`src/rtl/ctrl_pkg.sv`:
```
// Shared opcode/FIFO constants, FSM state enum and strobe bundle for the
// crypto-datapath control sequencer.
package ctrl_pkg;

  localparam logic [4:0] OP_NOP   = 5'd0;
  localparam logic [4:0] OP_LDB   = 5'd1;
  localparam logic [4:0] OP_STB   = 5'd2;
  localparam logic [4:0] OP_BR    = 5'd3;
  localparam logic [4:0] OP_BRZ   = 5'd4;
  localparam logic [4:0] OP_CRYPT = 5'd5;
  localparam logic [4:0] OP_HALT  = 5'd31;

  localparam logic [1:0] FIFO_EMPTY = 2'd0;
  localparam logic [1:0] FIFO_FULL  = 2'd3;
  localparam logic [1:0] AM_ILLEGAL = 2'd3;

  typedef enum logic [3:0] {
    IDLE, LOAD, FETCH, FETCH_W, DECODE, DEC_W, EXEC, WAIT_ENG, HALT
  } state_e;

  typedef struct packed {
    logic incr_pc;
    logic reset_pc;
    logic branch_offset_en;
    logic incr_pc_write;
    logic read_data;
    logic write_data;
    logic instrn_decode;
    logic read_flag;
    logic incr_data_read;
    logic write_flag;
    logic incr_data_write;
    logic engine_start;
  } strobe_t;

  function automatic logic op_legal(input logic [4:0] op);
    return op inside {OP_NOP, OP_LDB, OP_STB, OP_BR, OP_BRZ, OP_CRYPT, OP_HALT};
  endfunction

endpackage

```
`src/rtl/ctrl_sequencer_unit_if.sv`:
```
// Sequencer <-> datapath bundle: host load handshake, decoder/FIFO/engine
// status in, every datapath control strobe and status flag out.
interface ctrl_sequencer_unit_if;
  logic       prog_load, host_wr_valid, host_wr_ready, prog_done, run;
  logic [4:0] opcode;
  logic [1:0] operand_addr_mode;
  logic       start;
  logic [1:0] ptr_diff;
  logic       engine_done;
  logic       incr_pc, reset_pc, branch_offset_en, incr_pc_write;
  logic       read_data, write_data, instrn_decode;
  logic       read_flag, incr_data_read, write_flag, incr_data_write;
  logic       engine_start, busy, halted, error;

  modport master (
    input  prog_load, host_wr_valid, prog_done, run, opcode, operand_addr_mode,
           start, ptr_diff, engine_done,
    output host_wr_ready, incr_pc, reset_pc, branch_offset_en, incr_pc_write,
           read_data, write_data, instrn_decode, read_flag, incr_data_read,
           write_flag, incr_data_write, engine_start, busy, halted, error
  );

  modport slave (
    output prog_load, host_wr_valid, prog_done, run, opcode, operand_addr_mode,
           start, ptr_diff, engine_done,
    input  host_wr_ready, incr_pc, reset_pc, branch_offset_en, incr_pc_write,
           read_data, write_data, instrn_decode, read_flag, incr_data_read,
           write_flag, incr_data_write, engine_start, busy, halted, error
  );
endinterface

```
`src/rtl/seq_wait_counter.sv`:
```
// Loadable down-counter shared by the fetch, decode and engine waits;
// tc is high while the count sits at zero.
module seq_wait_counter #(
  parameter int W = 7
) (
  input  logic         clk,
  input  logic         rst,
  input  logic         load,
  input  logic         en,
  input  logic [W-1:0] load_val,
  output logic         tc
);
  logic [W-1:0] cnt;

  always_ff @(posedge clk or posedge rst) begin
    if (rst)                    cnt <= '0;
    else if (load)              cnt <= load_val;
    else if (en && cnt != '0)   cnt <= cnt - W'(1);
  end

  assign tc = (cnt == '0);
endmodule

```
`src/rtl/ctrl_sequencer_unit.sv`:
```
// Fetch/decode/execute controller: sequences program load, instruction
// fetch/decode and opcode execution, driving registered one-cycle strobes.
module ctrl_sequencer_unit
  import ctrl_pkg::*;
#(
  parameter int FETCH_LAT   = 1,
  parameter int DEC_LAT     = 1,
  parameter int ENG_TIMEOUT = 64
) (
  input logic                  clk,
  input logic                  reset,
  ctrl_sequencer_unit_if.master bus
);
  localparam int CW = $clog2(ENG_TIMEOUT + 4);

  localparam logic [3:0] S_IDLE     = 4'(IDLE);
  localparam logic [3:0] S_LOAD     = 4'(LOAD);
  localparam logic [3:0] S_FETCH    = 4'(FETCH);
  localparam logic [3:0] S_FETCH_W  = 4'(FETCH_W);
  localparam logic [3:0] S_DECODE   = 4'(DECODE);
  localparam logic [3:0] S_DEC_W    = 4'(DEC_W);
  localparam logic [3:0] S_EXEC     = 4'(EXEC);
  localparam logic [3:0] S_WAIT_ENG = 4'(WAIT_ENG);
  localparam logic [3:0] S_HALT     = 4'(HALT);

  logic [3:0]    state, state_nxt;
  strobe_t       strb_q, strb_nxt;
  logic          error_q, err_set, err_clr;
  logic          cnt_load, cnt_en, cnt_tc;
  logic [CW-1:0] cnt_val;
  logic          exec_illegal;

  assign exec_illegal = !op_legal(bus.opcode) || (bus.operand_addr_mode == AM_ILLEGAL);

  seq_wait_counter #(.W(CW)) u_wait (
    .clk      (clk),
    .rst      (reset),
    .load     (cnt_load),
    .en       (cnt_en),
    .load_val (cnt_val),
    .tc       (cnt_tc)
  );

  always_comb begin
    state_nxt = state;
    strb_nxt  = '0;
    err_set   = 1'b0;
    err_clr   = 1'b0;
    cnt_load  = 1'b0;
    cnt_en    = 1'b0;
    cnt_val   = '0;
    case (state)
      S_IDLE: begin
        if (bus.prog_load) begin
          err_clr   = 1'b1;
          state_nxt = S_LOAD;
        end else if (bus.run) begin
          strb_nxt.reset_pc = 1'b1;
          state_nxt         = S_FETCH;
        end
      end
      S_LOAD: begin
        // a write always completes before prog_done is honoured
        if (bus.host_wr_valid) begin
          strb_nxt.write_data    = 1'b1;
          strb_nxt.incr_pc_write = 1'b1;
        end else if (bus.prog_done) begin
          strb_nxt.reset_pc = 1'b1;
          state_nxt         = S_IDLE;
        end
      end
      S_FETCH: begin
        strb_nxt.read_data = 1'b1;
        cnt_load  = 1'b1;
        cnt_val   = CW'(FETCH_LAT - 1);
        state_nxt = S_FETCH_W;
      end
      S_FETCH_W: begin
        if (cnt_tc) state_nxt = S_DECODE;
        else        cnt_en    = 1'b1;
      end
      S_DECODE: begin
        strb_nxt.instrn_decode = 1'b1;
        cnt_load  = 1'b1;
        cnt_val   = CW'(DEC_LAT - 1);
        state_nxt = S_DEC_W;
      end
      S_DEC_W: begin
        if (cnt_tc) state_nxt = S_EXEC;
        else        cnt_en    = 1'b1;
      end
      S_EXEC: begin
        if (!bus.start) begin
          strb_nxt.incr_pc = 1'b1;
          state_nxt        = S_FETCH;
        end else if (exec_illegal) begin
          err_set   = 1'b1;
          state_nxt = S_HALT;
        end else begin
          case (bus.opcode)
            OP_LDB: if (bus.ptr_diff != FIFO_EMPTY) begin
              strb_nxt.read_flag      = 1'b1;
              strb_nxt.incr_data_read = 1'b1;
              strb_nxt.incr_pc        = 1'b1;
              state_nxt               = S_FETCH;
            end
            OP_STB: if (bus.ptr_diff != FIFO_FULL) begin
              strb_nxt.write_flag      = 1'b1;
              strb_nxt.incr_data_write = 1'b1;
              strb_nxt.incr_pc         = 1'b1;
              state_nxt                = S_FETCH;
            end
            OP_BR: begin
              strb_nxt.branch_offset_en = 1'b1;
              state_nxt                 = S_FETCH;
            end
            OP_BRZ: begin
              if (bus.ptr_diff == FIFO_EMPTY) strb_nxt.branch_offset_en = 1'b1;
              else                            strb_nxt.incr_pc          = 1'b1;
              state_nxt = S_FETCH;
            end
            OP_CRYPT: begin
              strb_nxt.engine_start = 1'b1;
              cnt_load  = 1'b1;
              cnt_val   = CW'(ENG_TIMEOUT - 1);
              state_nxt = S_WAIT_ENG;
            end
            OP_HALT: state_nxt = S_HALT;
            default: begin
              strb_nxt.incr_pc = 1'b1;
              state_nxt        = S_FETCH;
            end
          endcase
        end
      end
      S_WAIT_ENG: begin
        // done in the timeout cycle still counts as success
        if (bus.engine_done) begin
          strb_nxt.incr_pc = 1'b1;
          state_nxt        = S_FETCH;
        end else if (ENG_TIMEOUT != 0 && cnt_tc) begin
          err_set   = 1'b1;
          state_nxt = S_HALT;
        end else begin
          cnt_en = 1'b1;
        end
      end
      S_HALT:  if (!bus.run) state_nxt = S_IDLE;
      default: state_nxt = S_IDLE;
    endcase
  end

  always_ff @(posedge clk or posedge reset) begin
    if (reset) begin
      state   <= S_IDLE;
      strb_q  <= '0;
      error_q <= 1'b0;
    end else begin
      state  <= state_nxt;
      strb_q <= strb_nxt;
      if (err_clr)      error_q <= 1'b0;
      else if (err_set) error_q <= 1'b1;
    end
  end

  assign bus.incr_pc          = strb_q.incr_pc;
  assign bus.reset_pc         = strb_q.reset_pc;
  assign bus.branch_offset_en = strb_q.branch_offset_en;
  assign bus.incr_pc_write    = strb_q.incr_pc_write;
  assign bus.read_data        = strb_q.read_data;
  assign bus.write_data       = strb_q.write_data;
  assign bus.instrn_decode    = strb_q.instrn_decode;
  assign bus.read_flag        = strb_q.read_flag;
  assign bus.incr_data_read   = strb_q.incr_data_read;
  assign bus.write_flag       = strb_q.write_flag;
  assign bus.incr_data_write  = strb_q.incr_data_write;
  assign bus.engine_start     = strb_q.engine_start;
  assign bus.host_wr_ready    = (state == S_LOAD);
  assign bus.busy             = (state != S_IDLE) && (state != S_HALT);
  assign bus.halted           = (state == S_HALT);
  assign bus.error            = error_q;
endmodule

```
`src/flat_wrapper.sv`:
```
// flat-port wrapper written by rule: the top's interface ports become plain ports
module ctrl_sequencer_unit_flat import ctrl_pkg::*;
#(
  parameter int FETCH_LAT   = 1,
  parameter int DEC_LAT     = 1,
  parameter int ENG_TIMEOUT = 64
)
  (clk, reset, bus_prog_load, bus_host_wr_valid, bus_prog_done, bus_run, bus_opcode, bus_operand_addr_mode, bus_start, bus_ptr_diff, bus_engine_done, bus_host_wr_ready, bus_incr_pc, bus_reset_pc, bus_branch_offset_en, bus_incr_pc_write, bus_read_data, bus_write_data, bus_instrn_decode, bus_read_flag, bus_incr_data_read, bus_write_flag, bus_incr_data_write, bus_engine_start, bus_busy, bus_halted, bus_error);
  ctrl_sequencer_unit_if bus_i ();
  input logic clk;
  input logic reset;
  input wire logic [$bits(bus_i.prog_load)-1:0] bus_prog_load;
  input wire logic [$bits(bus_i.host_wr_valid)-1:0] bus_host_wr_valid;
  input wire logic [$bits(bus_i.prog_done)-1:0] bus_prog_done;
  input wire logic [$bits(bus_i.run)-1:0] bus_run;
  input wire logic [$bits(bus_i.opcode)-1:0] bus_opcode;
  input wire logic [$bits(bus_i.operand_addr_mode)-1:0] bus_operand_addr_mode;
  input wire logic [$bits(bus_i.start)-1:0] bus_start;
  input wire logic [$bits(bus_i.ptr_diff)-1:0] bus_ptr_diff;
  input wire logic [$bits(bus_i.engine_done)-1:0] bus_engine_done;
  output wire logic [$bits(bus_i.host_wr_ready)-1:0] bus_host_wr_ready;
  output wire logic [$bits(bus_i.incr_pc)-1:0] bus_incr_pc;
  output wire logic [$bits(bus_i.reset_pc)-1:0] bus_reset_pc;
  output wire logic [$bits(bus_i.branch_offset_en)-1:0] bus_branch_offset_en;
  output wire logic [$bits(bus_i.incr_pc_write)-1:0] bus_incr_pc_write;
  output wire logic [$bits(bus_i.read_data)-1:0] bus_read_data;
  output wire logic [$bits(bus_i.write_data)-1:0] bus_write_data;
  output wire logic [$bits(bus_i.instrn_decode)-1:0] bus_instrn_decode;
  output wire logic [$bits(bus_i.read_flag)-1:0] bus_read_flag;
  output wire logic [$bits(bus_i.incr_data_read)-1:0] bus_incr_data_read;
  output wire logic [$bits(bus_i.write_flag)-1:0] bus_write_flag;
  output wire logic [$bits(bus_i.incr_data_write)-1:0] bus_incr_data_write;
  output wire logic [$bits(bus_i.engine_start)-1:0] bus_engine_start;
  output wire logic [$bits(bus_i.busy)-1:0] bus_busy;
  output wire logic [$bits(bus_i.halted)-1:0] bus_halted;
  output wire logic [$bits(bus_i.error)-1:0] bus_error;
  assign bus_i.prog_load = bus_prog_load;
  assign bus_i.host_wr_valid = bus_host_wr_valid;
  assign bus_i.prog_done = bus_prog_done;
  assign bus_i.run = bus_run;
  assign bus_i.opcode = bus_opcode;
  assign bus_i.operand_addr_mode = bus_operand_addr_mode;
  assign bus_i.start = bus_start;
  assign bus_i.ptr_diff = bus_ptr_diff;
  assign bus_i.engine_done = bus_engine_done;
  assign bus_host_wr_ready = bus_i.host_wr_ready;
  assign bus_incr_pc = bus_i.incr_pc;
  assign bus_reset_pc = bus_i.reset_pc;
  assign bus_branch_offset_en = bus_i.branch_offset_en;
  assign bus_incr_pc_write = bus_i.incr_pc_write;
  assign bus_read_data = bus_i.read_data;
  assign bus_write_data = bus_i.write_data;
  assign bus_instrn_decode = bus_i.instrn_decode;
  assign bus_read_flag = bus_i.read_flag;
  assign bus_incr_data_read = bus_i.incr_data_read;
  assign bus_write_flag = bus_i.write_flag;
  assign bus_incr_data_write = bus_i.incr_data_write;
  assign bus_engine_start = bus_i.engine_start;
  assign bus_busy = bus_i.busy;
  assign bus_halted = bus_i.halted;
  assign bus_error = bus_i.error;
  ctrl_sequencer_unit #(.FETCH_LAT(FETCH_LAT), .DEC_LAT(DEC_LAT), .ENG_TIMEOUT(ENG_TIMEOUT)) u_core (.clk(clk), .reset(reset), .bus(bus_i));
endmodule
```
`config.mk`:
```
export PLATFORM = ihp-sg13g2
export DESIGN_NAME = ctrl_sequencer_unit_flat
export DESIGN_NICKNAME = d
export VERILOG_FILES = /design/src/rtl/ctrl_pkg.sv /design/src/rtl/ctrl_sequencer_unit_if.sv /design/src/rtl/seq_wait_counter.sv /design/src/rtl/ctrl_sequencer_unit.sv /design/src/flat_wrapper.sv
export SDC_FILE = /design/constraint.sdc
export NUM_CORES = 1
export LEC_CHECK = 0
export ABC_AREA = 0
export BUFFER_PORTS_ARGS = -buffer_cell sg13g2_buf_2
export CAP_MARGIN = 20
export CORE_MARGIN = 22
export CORE_UTILIZATION = 40
export DETAILED_ROUTE_END_ITERATION = 10
export HOLD_SLACK_MARGIN = 0.12
export MAX_ROUTING_LAYER = Metal4
export PLACE_DENSITY = 0.7
export SLEW_MARGIN = 20
export SYNTH_ARGS = -nofsm -noshare
export SYNTH_HDL_FRONTEND = slang
export SYNTH_SLANG_ARGS = --single-unit
```
`constraint.sdc`:
```
create_clock -name clk -period 2 [get_ports clk]
set_input_delay 0.4 -clock clk [delete_from_list [all_inputs] [get_ports clk]]
set_output_delay 0.4 -clock clk [all_outputs]
set_load 0.05 [all_outputs]
```
# ---- Yosys cells after proc, flatten, opt, wreduce, memory -nomap -nowiden
# Index checks and enable logic that the tools add are counted.
# W data, S select, Z words.
dict set report totals {
  regBits 23
  word_cells 125
}
dict set report op_classes {
  n_addsub 1
  n_eq_ne 26
  mux 66
  reduce_logical 18
}
# cell n
set ops {}
lappend ops {{$mux W4} 13}
lappend ops {{$pmux W4 S9} 1}
lappend ops {{$mux W7} 5}
lappend ops {{$mux W1} 31}
lappend ops {{$eq A4 B3 Y1 const B} 4}
lappend ops {{$pmux W4 S4} 1}
lappend ops {{$mux W5} 3}
lappend ops {{$reduce_bool A7 Y1} 2}
lappend ops {{$pmux W1 S2} 6}
lappend ops {{$eq A5 B2 Y1 const B} 2}
lappend ops {{$eq A5 B3 Y1 const B} 2}
lappend ops {{$ne A5 B4 Y1 const B} 2}
lappend ops {{$reduce_and A9 Y1} 1}
lappend ops {{$eq A4 B2 Y1 const B} 2}
lappend ops {{$mux W2} 4}
lappend ops {{$ne A2 B2 Y1 const B} 4}
lappend ops {{$logic_not A7 Y1} 1}
lappend ops {{$sub A7 B1 Y7 const B} 1}
lappend ops {{$mux W6} 1}
lappend ops {{$reduce_bool A2 Y1} 3}
lappend ops {{$eq A5 B1 Y1 const B} 1}
lappend ops {{$eq A5 B5 Y1 const B} 1}
lappend ops {{$logic_not A5 Y1} 1}
lappend ops {{$eq A4 B1 Y1 const B} 1}
lappend ops {{other kinds (15)} 18}

# ---- Logic depth before layout (Yosys ltp)
# Gate-level depths: netlist (run 1).
dict set report depth {
  ltp_word 9
  mapped_depth 7
}

# ---- By module
# A second synthesis (run 1) with hierarchy kept.
dict set report unflattened {
  cells_unflattened 173
  area_unflattened_um2 2421.8
}
# module n_inst cells_each area_each_um2 seq_area_each_um2
set by_module_without_submodules {}
lappend by_module_without_submodules {ctrl_sequencer_unit 1 125 1710.8 685.8}
lappend by_module_without_submodules {seq_wait_counter 1 48 711.1 342.9}

# ---- Worst setup path after synthesis (run 1)
# No wires, ideal clock.
dict set report synth_timing {
  kind {reg-to-output}
  from {reg u_core.state[1]}
  to {out bus_halted}
  arrival_time_ps 1166
  t_required_ps 1600
  setup_slack_ps 434
  path_stages_with_launch 5
  cell_sequence {dfrbpq_1 > or2_1 > buf_1 > nand2b_1 > nor2_1}
}
dict set report synth_between {
  elab_chain_cells 1
}
# item line_no
set synth_lines {}
lappend synth_lines {{from (decl)} ctrl_sequencer_unit.sv:26} ;# logic [3:0] state, state_nxt;
lappend synth_lines {{from (signal assigned)} ctrl_sequencer_unit.sv:159} ;# state <= state_nxt;
lappend synth_lines {{$eq A4 B4 Y1} ctrl_sequencer_unit.sv:180} ;# assign bus.halted = (state == S_HALT);
lappend synth_lines {{to (decl)} flat_wrapper.sv:35} ;# output wire logic [$bits(bus_i.halted)-1:0] bus_halted;
# No other way between the ends.

# ---- Worst setup path after layout (run 1)
# Same ends and word-level chain as after synthesis.

==> impl_metrics.py, run 1 <==
metrics = {
    "run_status": {
        "result_of_the_run": "completed",
    },
    "detailed_routing": {
        "routed_wire_length_per_instance_um": 24.72,
        "drcViolationCount": 0,
        "initialDrtViolationCount": 92,
        "detail_route.first_pass.iterations": 4,
        "routed_wirelength_um": 4845,
        "via_count": 1253,
        "viasPerCell": 6.393,
        "antenna_left": 0,
    },
    "critical_path": {
        "timing.critical_path.slowest_cell_delay_ns": 0.25,
        "critical_path_buf_inv_count": 1,
        "worst-endpoint-arrival_ns": 0.98,
        "critical_path.max_fanout": 8,
        "worst_setup_path_startpoint": "u_core.state[1]",
        "worst_setup_path_start_kind": "flop",
        "path_depth": 4,
        "crit-reg2reg-capture": "u_core.state[0]",
        "worst_path_dominant_cell_family": "simple AND/OR/NAND/NOR gates",
        "critical-path-slowest-cell": "sg13g2_dfrbpq_1",
        "timing.critical_path.cells": "or2_1 > nand2b_1 > nor2_1 > buf_2",
        "regToRegStartpoint": "u_core.state[2]",
        "critical_path.endpoint_type": "primary output",
        "critPathKind": "flop to primary output",
        "data_required_time_of_the_worst_path_ns": 1.60,
        "worst-r2r-setup-slack_ns": 0.66,
        "worstSetupEndpoint": "bus_halted",
        "reg2regPathDepth": 5,
    },
    "global_route": {
        "grt_pass1_vias": 1261,
        "grt_antenna_before_repair": 0,
        "grt_util_all_layers": 0.06807,
        "maximum_number_of_pins_on_one_net_before_global_route_repair": 9,
        "grt-ovfl-total": 0,
        "grt_first_pass_wirelength_um": 7826,
    },
    "sta": {
        "part_of_the_cycle_the_worst_path_needs": 0.6896,
        "normalized_max_slew_margin": 0.8380,
        "slew_violations": 0,
        "fanout_violations": 0,
        "setup_tns_ns": 0,
        "postLayoutSetupSlackWorst_ns": 0.6208,
        "achievable_freq_ghz": 0.7251,
        "worst_slew_pin_slew_ns": 0.4063,
        "report.final.setup_viol": 0,
        "period_needed_ns": 1.379,
        "timing_hold_violations_final": 0,
        "finClkSkew_ns": 0.004303,
        "rsz0062_at_grt": "no",
    },
    "power": {
        "leakagePower_uw": 0.1802,
        "power_density_mw_per_mm2": 557.0,
        "ir_worst_vdd_uv": 3217,
    },
    "clocking": {
        "cts_hold_repair.buffers": 0,
        "cts_resized": 0,
        "cts.sink_count": 21,
        "clock_tree.buffer_depth": 2,
        "clockRootBuffer": "sg13g2_buf_4",
        "tritoncts": "done",
        "htree_num_levels": 2,
        "cts_made_buffers": 5,
        "cts_post_setup_buffers_inserted": 0,
        "cts.reportedPaths.clkPinSlew_ns": 0.05,
        "worstSkewPairLatency_ns": 0.19,
    },
    "synthesis": {
        "synth_common_cells": "sg13g2_dfrbpq_1 (21), sg13g2_nor2_1 (14), sg13g2_nand2_1 (12), sg13g2_nor3_1 (12), sg13g2_inv_1 (11)",
        "mappedNetlistArea_mm2": 0.002322,
        "synthDominantCellAreaShare": 0.4430,
        "synthDominantAreaCellType": "sg13g2_dfrbpq_1",
        "synthTopCellsByArea": "sg13g2_dfrbpq_1 (44%), sg13g2_nor3_1 (4.7%), sg13g2_nor2_1 (4.4%)",
        "synthMostInstantiatedCell": "sg13g2_dfrbpq_1",
        "mappedNetlistNets": 176,
        "post_synthesis_cell_type_count": 30,
        "post_synth_top_flop": "sg13g2_dfrbpq_1",
        "yosysWarningCount": 1,
        "syn_inst": 159,
        "synth.ff_latch_count": 21,
        "post_synth.cell_area_avg_um2": 14.61,
        "seq_area_frac_synth": 0.4430,
    },
    "finish": {
        "final_cells": 196,
        "areaGrowthSynthToFinish_pct": 15.16,
        "multi_input_area_mm2": 0.001163,
        "fillerInstances": 350,
        "area.sequential_mm2": 0.001029,
        "share_of_cells_above_drive_strength_1": 0.2143,
        "nNetsFinal": 212,
        "num_antenna_cells": 0,
    },
    "floorplanning": {
        "full_die_area_mm2": 0.01445,
        "chipWidth_um": 120.2,
        "floorplan.initialDensity": 0.4264,
        "num_io_pins": 33,
        "die_height_um": 120.2,
        "tap_cells": 0,
        "design.core.area_mm2": 0.005447,
        "row_count": 19,
    },
    "place": {
        "placedCellCount": 188,
        "place_ws_ns": 0.6160,
        "detailed_placement_hpwl_um": 3909,
        "gp_congestion": 0.6729,
        "place.port_buffers": 32,
    },
    "worst_hold_path": {
        "path_type_of_the_worst_min_delay_path": "flop to flop",
    },
    "flow_run": {
        "cap_viol_max_count": 0,
    },
}
## state kept, by name (all words and copies together), names as in the netlist
register                     flops
u_core.bus.reset_pc              1
u_core.bus.write_data            1
u_core.u_wait.cnt                7
u_core.bus.read_data             1
u_core.bus.incr_data_write       1
u_core.bus.engine_start          1
u_core.bus.incr_data_read        1
u_core.bus.incr_pc               1
u_core.bus.error                 1
u_core.bus.instrn_decode         1
u_core.state                     4
u_core.bus.branch_offset_en      1
## layer usage
layer | GRT usage | vias up | wire, um
Metal2 | 0.1322 | 558 | 2645
Metal4 | 0 | 0 | 178
Metal5 | - | - | 0
Metal3 | 0.07103 | 43 | 2021
Metal1 | - | 652 | -
## power breakdown
part	switching [uW]	internal (uW)
logic	363	193
registers	44.9	697
clock network	96.0	96.6
## cell families after synthesis
kind of cell / count (synthesis) / share of synthesized area
AO/OA/AOI/OAI: 27 / 0.1226
XOR/XNOR: 2 / 0.01250
buffers and inverters: 20 / 0.05626
flip-flops: 21 / 0.4430
multiplexers: 2 / 0.01563
AND/OR/NAND/NOR: 87 / 0.3500
## metrics by stage
step / hold slack, ns / power (uW) / utilization / area [um^2]
2_1_floorplan: 0.2633 / 1164 / - / 2322
3_3_place_gp: 0.2762 / 1291 / 0.4747 / 2586
3_5_place_dp: 0.2967 / 1299 / 0.4747 / 2586
4_1_cts: 0.3078 / 1494 / 0.4910 / 2674
5_1_grt: 0.3194 / 1568 / 0.4910 / 2674
6_report: 0.3002 / 1490 / 0.4910 / 2674
## area by class of cell
type | instances | area share
Clock inverter | 3 | 0.006106
Inverter | 11 | 0.02239
Timing Repair Buffer | 38 | 0.1248
Clock buffer | 5 | 0.02714
Sequential cell | 21 | 0.3847
Multi-Input combinational cell | 118 | 0.4349
## worst min path at each step
| stage | cells past startpoint | endpoint | slack (ns) | start |
|---|---|---|---|---|
| global placement | 2 | u_core.u_wait.cnt[6] | 0.28 | u_core.u_wait.cnt[6] |
| CTS | 2 | u_core.u_wait.cnt[6] | 0.31 | u_core.u_wait.cnt[6] |
| finish | 2 | u_core.u_wait.cnt[6] | 0.30 | u_core.u_wait.cnt[6] |
| global route | 2 | u_core.u_wait.cnt[6] | 0.32 | u_core.u_wait.cnt[6] |
| floorplan | 2 | u_core.u_wait.cnt[6] | 0.26 | u_core.u_wait.cnt[6] |
| detailed placement | 2 | u_core.u_wait.cnt[6] | 0.30 | u_core.u_wait.cnt[6] |
## layout by cell type (no fill, tap or decap)
cell type	netlist	routed
sg13g2_buf_1	6	6
sg13g2_nand4_1	7	7
sg13g2_inv_1	11	14
sg13g2_nor3_1	12	12
sg13g2_nor2_1	14	14
sg13g2_xnor2_1	2	2
sg13g2_or3_1	2	2
sg13g2_nor4_2	1	1
sg13g2_a21oi_1	6	6
sg13g2_mux2_1	2	2
sg13g2_nand3_1	9	9
sg13g2_nand2b_1	3	3
sg13g2_or2_1	4	4
sg13g2_nand3b_1	2	2
sg13g2_a21o_1	2	2
sg13g2_nand2_2	1	1
sg13g2_nor2_2	1	1
sg13g2_nor2b_1	5	5
sg13g2_and2_1	6	6
sg13g2_nor4_1	4	4
sg13g2_buf_4	0	5
sg13g2_and4_1	1	1
sg13g2_nor3_2	1	1
sg13g2_and3_1	1	1
sg13g2_and3_2	1	1
sg13g2_a221oi_1	4	4
sg13g2_a22oi_1	6	6
sg13g2_buf_2	3	32
sg13g2_nand2_1	12	12
sg13g2_o21ai_1	9	9
sg13g2_dfrbpq_1	21	21
## tightest hold or removal path, stage by stage, from the launching register on
cell and delay, ns:
sg13g2_dfrbpq_1 0.19, sg13g2_nand3_1 0.04, sg13g2_a21oi_1 0.03
No activity file was read; power rests on OpenSTA's default activity.
==> run 2: changes to the inputs <==
--- a/config.mk
+++ b/config.mk
@@ -13,7 +13,7 @@
 export DETAILED_ROUTE_END_ITERATION = 10
 export HOLD_SLACK_MARGIN = 0.12
 export MAX_ROUTING_LAYER = Metal4
-export PLACE_DENSITY = 0.7
+export PLACE_DENSITY = 0.73
 export SLEW_MARGIN = 20
 export SYNTH_ARGS = -nofsm -noshare
 export SYNTH_HDL_FRONTEND = slang
==> constraint.sdc (replaced) <==
create_clock -name clk -period 1.25 [get_ports clk]
set_input_delay 0.25 -clock clk [delete_from_list [all_inputs] [get_ports clk]]
set_output_delay 0.25 -clock clk [all_outputs]
set_load 0.05 [all_outputs]
==> impl_metrics.py, run 2 (synthesis gave the netlist of run 1 again) <==
metrics = {
    "global_route": {
        "maximum_number_of_pins_on_one_net_before_global_route_repair": 9,
        "grt_first_pass_wirelength_um": 7653,
        "grt_antenna_before_repair": 0,
        "grt_util_all_layers": 0.06777,
        "grt_pass1_vias": 1255,
        "grt-ovfl-total": 0,
    },
    "power": {
        "power_frac_seq": 0.482,
        "switching_share": 0.3375,
        "clock_power_share": 0.124,
        "internal-power_uw": 1650,
        "power_density_mw_per_mm2": 889.0,
        "ir_worst_vdd_uv": 6872,
        "comb_power_share": 0.394,
        "total_switching_power_uw": 840.5,
        "leakagePower_uw": 0.1775,
    },
    "critical_path": {
        "critPathKind": "flop to primary output",
        "path_depth": 5,
        "worst_path_dominant_cell_family": "simple AND/OR/NAND/NOR gates",
        "worst_setup_path_start_kind": "flop",
        "critical_path.endpoint_type": "primary output",
        "timing.critical_path.slowest_cell_delay_ns": 0.22,
        "timing.critical_path.cells": "or2_1 > buf_8 > nand2b_2 > nor2_2 > buf_8",
        "data_required_time_of_the_worst_path_ns": 1.00,
        "critical_path.max_fanout": 7,
        "cp_common_cell": "sg13g2_buf_8",
        "critical-path-slowest-cell": "sg13g2_dfrbpq_2",
        "reg2regPathDepth": 5,
        "worst-endpoint-arrival_ns": 0.94,
        "critical_path_buf_inv_count": 2,
    },
    "finish": {
        "nNetsFinal": 219,
        "areaGrowthSynthToFinish_pct": 20.62,
        "largest_reg_flops": 7,
        "num_antenna_cells": 0,
        "top_register_by_number_of_flip_flops": "u_core.u_wait.cnt",
        "share_of_cells_above_drive_strength_1": 0.2611,
        "reg.largest.list": "u_core.u_wait.cnt x7, u_core.state x4",
        "most-common-layout-cells": "sg13g2_buf_2 (33), sg13g2_dfrbpq_1 (19), sg13g2_inv_1 (14), sg13g2_nor2_1 (13), sg13g2_nand2_1 (12)",
        "final_cells": 203,
        "final_cell_area_mm2": 0.002801,
        "fillerInstances": 333,
        "layout_commonest_cell": "sg13g2_buf_2",
    },
    "detailed_routing": {
        "routed_wire_length_per_instance_um": 24.23,
        "antenna_left": 0,
        "via_count": 1274,
        "viasPerCell": 6.276,
        "drcViolationCount": 0,
        "detail_route.first_pass.iterations": 4,
        "initialDrtViolationCount": 123,
        "routed_wirelength_um": 4919,
    },
    "floorplanning": {
        "floorplan.initialDensity": 0.4264,
        "die_height_um": 120.2,
        "num_io_pins": 33,
        "row_count": 19,
        "tap_cells": 0,
        "full_die_area_mm2": 0.01445,
        "chipWidth_um": 120.2,
        "design.core.area_mm2": 0.005447,
    },
    "place": {
        "place.port_buffers": 32,
        "placedInstanceArea_mm2": 0.002644,
        "gp_congestion": 0.6087,
        "detailed_placement_hpwl_um": 3991,
        "placedCellCount": 194,
    },
    "sta": {
        "slew_violations": 0,
        "normalized_max_slew_margin": 0.9238,
        "rsz0062_at_grt": "yes",
        "achievable_freq_ghz": 0.8418,
        "timing_hold_violations_final": 0,
        "period_needed_ns": 1.188,
        "worst_slew_pin_slew_ns": 0.1912,
        "finClkSkew_ns": 0.006081,
        "part_of_the_cycle_the_worst_path_needs": 0.9503,
        "report.final.setup_viol": 0,
        "fanout_violations": 0,
    },
    "clocking": {
        "clockRootBuffer": "sg13g2_buf_4",
        "cts.sink_count": 21,
        "cts.reportedPaths.clkPinSlew_ns": 0.04,
        "htree_num_levels": 2,
        "tritoncts": "done",
        "worstSkewPairLatency_ns": 0.20,
        "cts_hold_repair.buffers": 0,
        "clock_tree.buffer_depth": 2,
        "cts_made_buffers": 5,
    },
    "flow_run": {
        "cap_viol_max_count": 0,
    },
    "worst_hold_path": {
        "path_type_of_the_worst_min_delay_path": "input port to flop",
        "number_of_cells_traversed_by_the_worst_hold_path": 2,
    },
    "run_status": {
        "result_of_the_run": "completed",
    },
}
## run 2: changes by cell type in the layout (fill, tap and decap cells not counted), sizes merged
cell	previous run	this run
buf	43	50
## run 2: path summary, 6_finish.rpt
kind / from / endpoint / slack [ns]
setup / recovery: u_core.state[2] / bus_halted / 0.06
hold / removal: bus_host_wr_valid / u_core.bus.write_data / 0.21
setup reg to reg: u_core.state[0] / u_core.u_wait.cnt[3] / 0.10
hold reg to reg: u_core.u_wait.cnt[6] / u_core.u_wait.cnt[6] / 0.30
max in group asynchronous: reset / u_core.state[1] / 0.65
min in group asynchronous: reset / u_core.u_wait.cnt[5] / 0.39
## run 2: power groups by stage
| stage | Combinational (uW) | Clock, uW | Sequential, uW |
|---|---|---|---|
| after CTS | 929 | 315 | 1190 |
| after detailed placement | 917 | 0 | 1200 |
| after global routing | 1060 | 340 | 1210 |
| after global placement | 894 | 0 | 1190 |
| final | 981 | 308 | 1200 |
| after floorplan | 610 | 0 | 1260 |
## run 2: area by class of cell
cell class                 count  area, um^2  area share
multi-input combinational    118        1194      0.4262
sequential                    21        1032      0.3685
timing repair buffer          45       426.4      0.1522
clock buffer                   5       72.58     0.02591
inverter                      11       59.88     0.02137
clock inverter                 3       16.33    0.005829
## run 2: repair_timing
item,CTS,global route
setup buffers,0,1
gates resized for setup,3,6
setup endpoints to repair,1,7
pin swaps,0,2
## run 2: stage by stage
| step | power [uW] | hold slack (ns) | util | setup slack (ns) | setup TNS, ns |
|---|---|---|---|---|---|
| 6_report | 2490 | 0.2142 | 0.5143 | 0.06208 | 0 |
| 5_1_grt | 2607 | 0.1978 | 0.5143 | -0.003949 | -0.003949 |
| 4_1_cts | 2439 | 0.2060 | 0.5033 | 0.005641 | 0 |
| 3_5_place_dp | 2120 | 0.2841 | 0.4853 | 0.04708 | 0 |
| 3_3_place_gp | 2088 | 0.2797 | 0.4853 | 0.1071 | 0 |
| 2_1_floorplan | 1871 | 0.2633 | - | -0.04033 | -0.04033 |
## run 2: per-layer routing
metal	up-vias	wire length, um	track usage
Metal3	39	2022	0.06977
Metal2	567	2687	0.1329
Metal4	0	210	0
Metal1	668	-	-
Metal5	-	0	-
==> run 3: changes to the inputs <==
--- a/config.mk
+++ b/config.mk
@@ -10,11 +10,14 @@
 export CAP_MARGIN = 20
 export CORE_MARGIN = 22
 export CORE_UTILIZATION = 40
+export CTS_CLUSTER_DIAMETER = 150
 export DETAILED_ROUTE_END_ITERATION = 10
 export HOLD_SLACK_MARGIN = 0.12
 export MAX_ROUTING_LAYER = Metal4
-export PLACE_DENSITY = 0.73
+export PLACE_DENSITY = 0.72
+export SKIP_LAST_GASP = 1
 export SLEW_MARGIN = 20
 export SYNTH_ARGS = -nofsm -noshare
 export SYNTH_HDL_FRONTEND = slang
+export SYNTH_HIERARCHICAL = 1
 export SYNTH_SLANG_ARGS = --single-unit
==> impl_metrics.py, run 3 <==
metrics = {
    "detailed_routing": {
        "drcViolationCount": 0,
        "via_count": 1346,
        "routed_wirelength_um": 5077,
        "antenna_left": 0,
        "viasPerCell": 5.802,
        "routed_wire_length_per_instance_um": 21.88,
        "initialDrtViolationCount": 58,
        "detail_route.first_pass.iterations": 4,
    },
    "sta": {
        "timing_hold_violations_final": 0,
        "finClkSkew_ns": 0.006296,
        "report.final.setup_viol": 0,
        "achievable_freq_ghz": 0.8143,
        "slew_violations": 0,
        "fanout_violations": 0,
        "part_of_the_cycle_the_worst_path_needs": 0.9825,
        "normalized_max_slew_margin": 0.8871,
        "hold_ws_ns": 0.2232,
        "worst_slew_pin_slew_ns": 0.2830,
        "period_needed_ns": 1.228,
        "rsz0062_at_grt": "yes",
    },
    "critical_path": {
        "worst_setup_path_startpoint": "u_core/state[1]",
        "regToRegStartpoint": "u_core/state[1]",
        "critical_path_buf_inv_count": 1,
        "crit-reg2reg-capture": "u_core/state[3]",
        "critical-path-slowest-cell": "sg13g2_nor4_2",
        "data_required_time_of_the_worst_path_ns": 1.32,
        "timing.critical_path.slowest_cell_delay_ns": 0.25,
        "timing.critical_path.cells": "and2_1 > nand3_1 > buf_1 > nor4_2 > or2_1 > o21ai_1",
        "worst_setup_path_start_kind": "flop",
        "path_depth": 6,
        "worst-endpoint-arrival_ns": 1.30,
        "critical_path.endpoint_type": "flop",
        "worstSetupEndpoint": "u_core/state[3]",
        "worst_path_dominant_cell_family": "simple AND/OR/NAND/NOR gates",
        "worst-r2r-setup-slack_ns": 0.02,
        "critical_path.max_fanout": 5,
        "critPathKind": "flop to flop",
        "reg2regPathDepth": 6,
    },
    "synthesis": {
        "synth_common_cells": "sg13g2_dfrbpq_1 (21), sg13g2_nor2_1 (20), sg13g2_inv_1 (14), sg13g2_o21ai_1 (14), sg13g2_nand2_1 (12)",
        "synthDominantCellAreaShare": 0.4248,
        "post_synth_top_flop": "sg13g2_dfrbpq_1",
        "synthMostInstantiatedCell": "sg13g2_dfrbpq_1",
        "mappedNetlistNets": 190,
        "synthDominantAreaCellType": "sg13g2_dfrbpq_1",
        "synthTopCellsByArea": "sg13g2_dfrbpq_1 (42%), sg13g2_nor2_1 (6.0%), sg13g2_o21ai_1 (5.2%)",
        "seq_area_frac_synth": 0.4248,
        "mappedNetlistArea_mm2": 0.002422,
        "syn_inst": 173,
        "post_synth.cell_area_avg_um2": 14.00,
        "yosysWarningCount": 5,
        "post_synthesis_cell_type_count": 29,
        "synth.ff_latch_count": 21,
    },
    "power": {
        "leakagePower_uw": 0.1913,
        "ir_worst_vdd_uv": 13900,
        "totalPowerFinal_uw": 3018,
        "power_density_mw_per_mm2": 1017,
    },
    "global_route": {
        "grt_first_pass_wirelength_um": 8006,
        "grt-ovfl-total": 0,
        "maximum_number_of_pins_on_one_net_before_global_route_repair": 9,
        "grt_util_all_layers": 0.06973,
        "grt_pass1_vias": 1365,
        "grt_antenna_before_repair": 0,
    },
    "place": {
        "placedInstanceArea_mm2": 0.002814,
        "detailed_placement_hpwl_um": 4033,
        "place.port_buffers": 32,
        "placedCellCount": 221,
        "gp_congestion": 0.6164,
    },
    "run_status": {
        "result_of_the_run": "completed",
    },
    "clocking": {
        "cts_made_buffers": 5,
        "tritoncts": "done",
        "cts.reportedPaths.clkPinSlew_ns": 0.05,
        "htree_num_levels": 2,
        "worstSkewPairLatency_ns": 0.19,
        "cts_hold_repair.buffers": 0,
        "cts.sink_count": 21,
        "clockRootBuffer": "sg13g2_buf_4",
        "clock_tree.buffer_depth": 2,
    },
    "floorplanning": {
        "chipWidth_um": 121.8,
        "row_count": 20,
        "num_io_pins": 33,
        "design.core.area_mm2": 0.005842,
        "full_die_area_mm2": 0.01484,
        "tap_cells": 0,
        "die_height_um": 121.8,
        "floorplan.initialDensity": 0.4146,
    },
    "finish": {
        "area.sequential_mm2": 0.001034,
        "multi_input_area_mm2": 0.001243,
        "layout_commonest_cell": "sg13g2_buf_2",
        "num_antenna_cells": 0,
        "reg.largest.list": "u_core/u_wait/cnt x7, u_core/state x4",
        "areaGrowthSynthToFinish_pct": 22.47,
        "final_cells": 232,
        "largest_reg_flops": 7,
        "postLayoutCoreUtil": 0.5078,
        "top_register_by_number_of_flip_flops": "u_core/u_wait/cnt",
        "final_cell_area_mm2": 0.002967,
        "most-common-layout-cells": "sg13g2_buf_2 (36), sg13g2_buf_1 (21), sg13g2_dfrbpq_1 (18), sg13g2_inv_1 (17), sg13g2_nor2_1 (17)",
        "nNetsFinal": 248,
        "share_of_cells_above_drive_strength_1": 0.2414,
        "fillerInstances": 360,
    },
    "worst_hold_path": {
        "path_type_of_the_worst_min_delay_path": "input port to flop",
    },
    "flow_run": {
        "cap_viol_max_count": 0,
    },
}
## run 3: worst reg2reg max path: stages (launching register included)
cell and delay (ns):
sg13g2_dfrbpq_1 0.23, sg13g2_and2_1 0.12, sg13g2_nand3_1 0.16, sg13g2_buf_1 0.13, sg13g2_nor4_2 0.25, sg13g2_or2_1 0.16, sg13g2_o21ai_1 0.07
## run 3: routing by layer
| metal | wire (um) | track usage | vias up |
|---|---|---|---|
| Metal5 | 0 | - | - |
| Metal4 | 139 | 0 | 0 |
| Metal3 | 2344 | 0.08220 | 33 |
| Metal2 | 2593 | 0.1228 | 585 |
| Metal1 | - | - | 728 |
## run 3: how the worst min path moves through the flow
stage,slack (ns),to,cells after the start,start
2_1_floorplan,0.29,u_core/u_wait/cnt[4],2,u_core/u_wait/cnt[4]
3_3_place_gp,0.32,u_core/u_wait/cnt[4],2,u_core/u_wait/cnt[4]
3_5_place_dp,0.31,u_core/bus.error,2,u_core/bus.error
4_1_cts,0.21,u_core/bus.write_data,2,bus_host_wr_valid
5_1_grt,0.21,u_core/bus.write_data,2,bus_host_wr_valid
6_report,0.22,u_core/bus.write_data,2,bus_host_wr_valid
## run 3: through the flow
step / TNS, ns / setup WS [ns]
floorplan: 0 / 0.03791
global placement: 0 / 0.03265
detailed placement: 0 / 0.03106
CTS: 0 / 0.0004224
global route: -0.2568 / -0.05132
finish: 0 / 0.02190
## run 3: repair_timing
action | in CTS | in global routing
setup buffers | 0 | 3
gates resized for setup | 2 | 10
endpoints found under the setup margin | 1 | 13
pin swaps | 0 | 1
## run 3: kinds of logic after synthesis
family / synth area share
buf+inv: 0.07117
flops: 0.4248
mux: 0.007492
other cells: 0.002997
compound gates: 0.1549
simple gates: 0.3386
## run 3: area by class of cell
cell class | count | share of cell area
inverter | 14 | 0.02569
multi-input combinational | 129 | 0.4190
timing repair buffer | 59 | 0.1743
sequential | 21 | 0.3486
clock inverter | 3 | 0.005505
tie | 1 | 0.002446
clock buffer | 5 | 0.02446
## run 3: power breakdown
part           switching (uW)  internal [uW]  total (uW)
clock network             153            155         308
logic                     794            555        1350
registers                 110           1250        1360
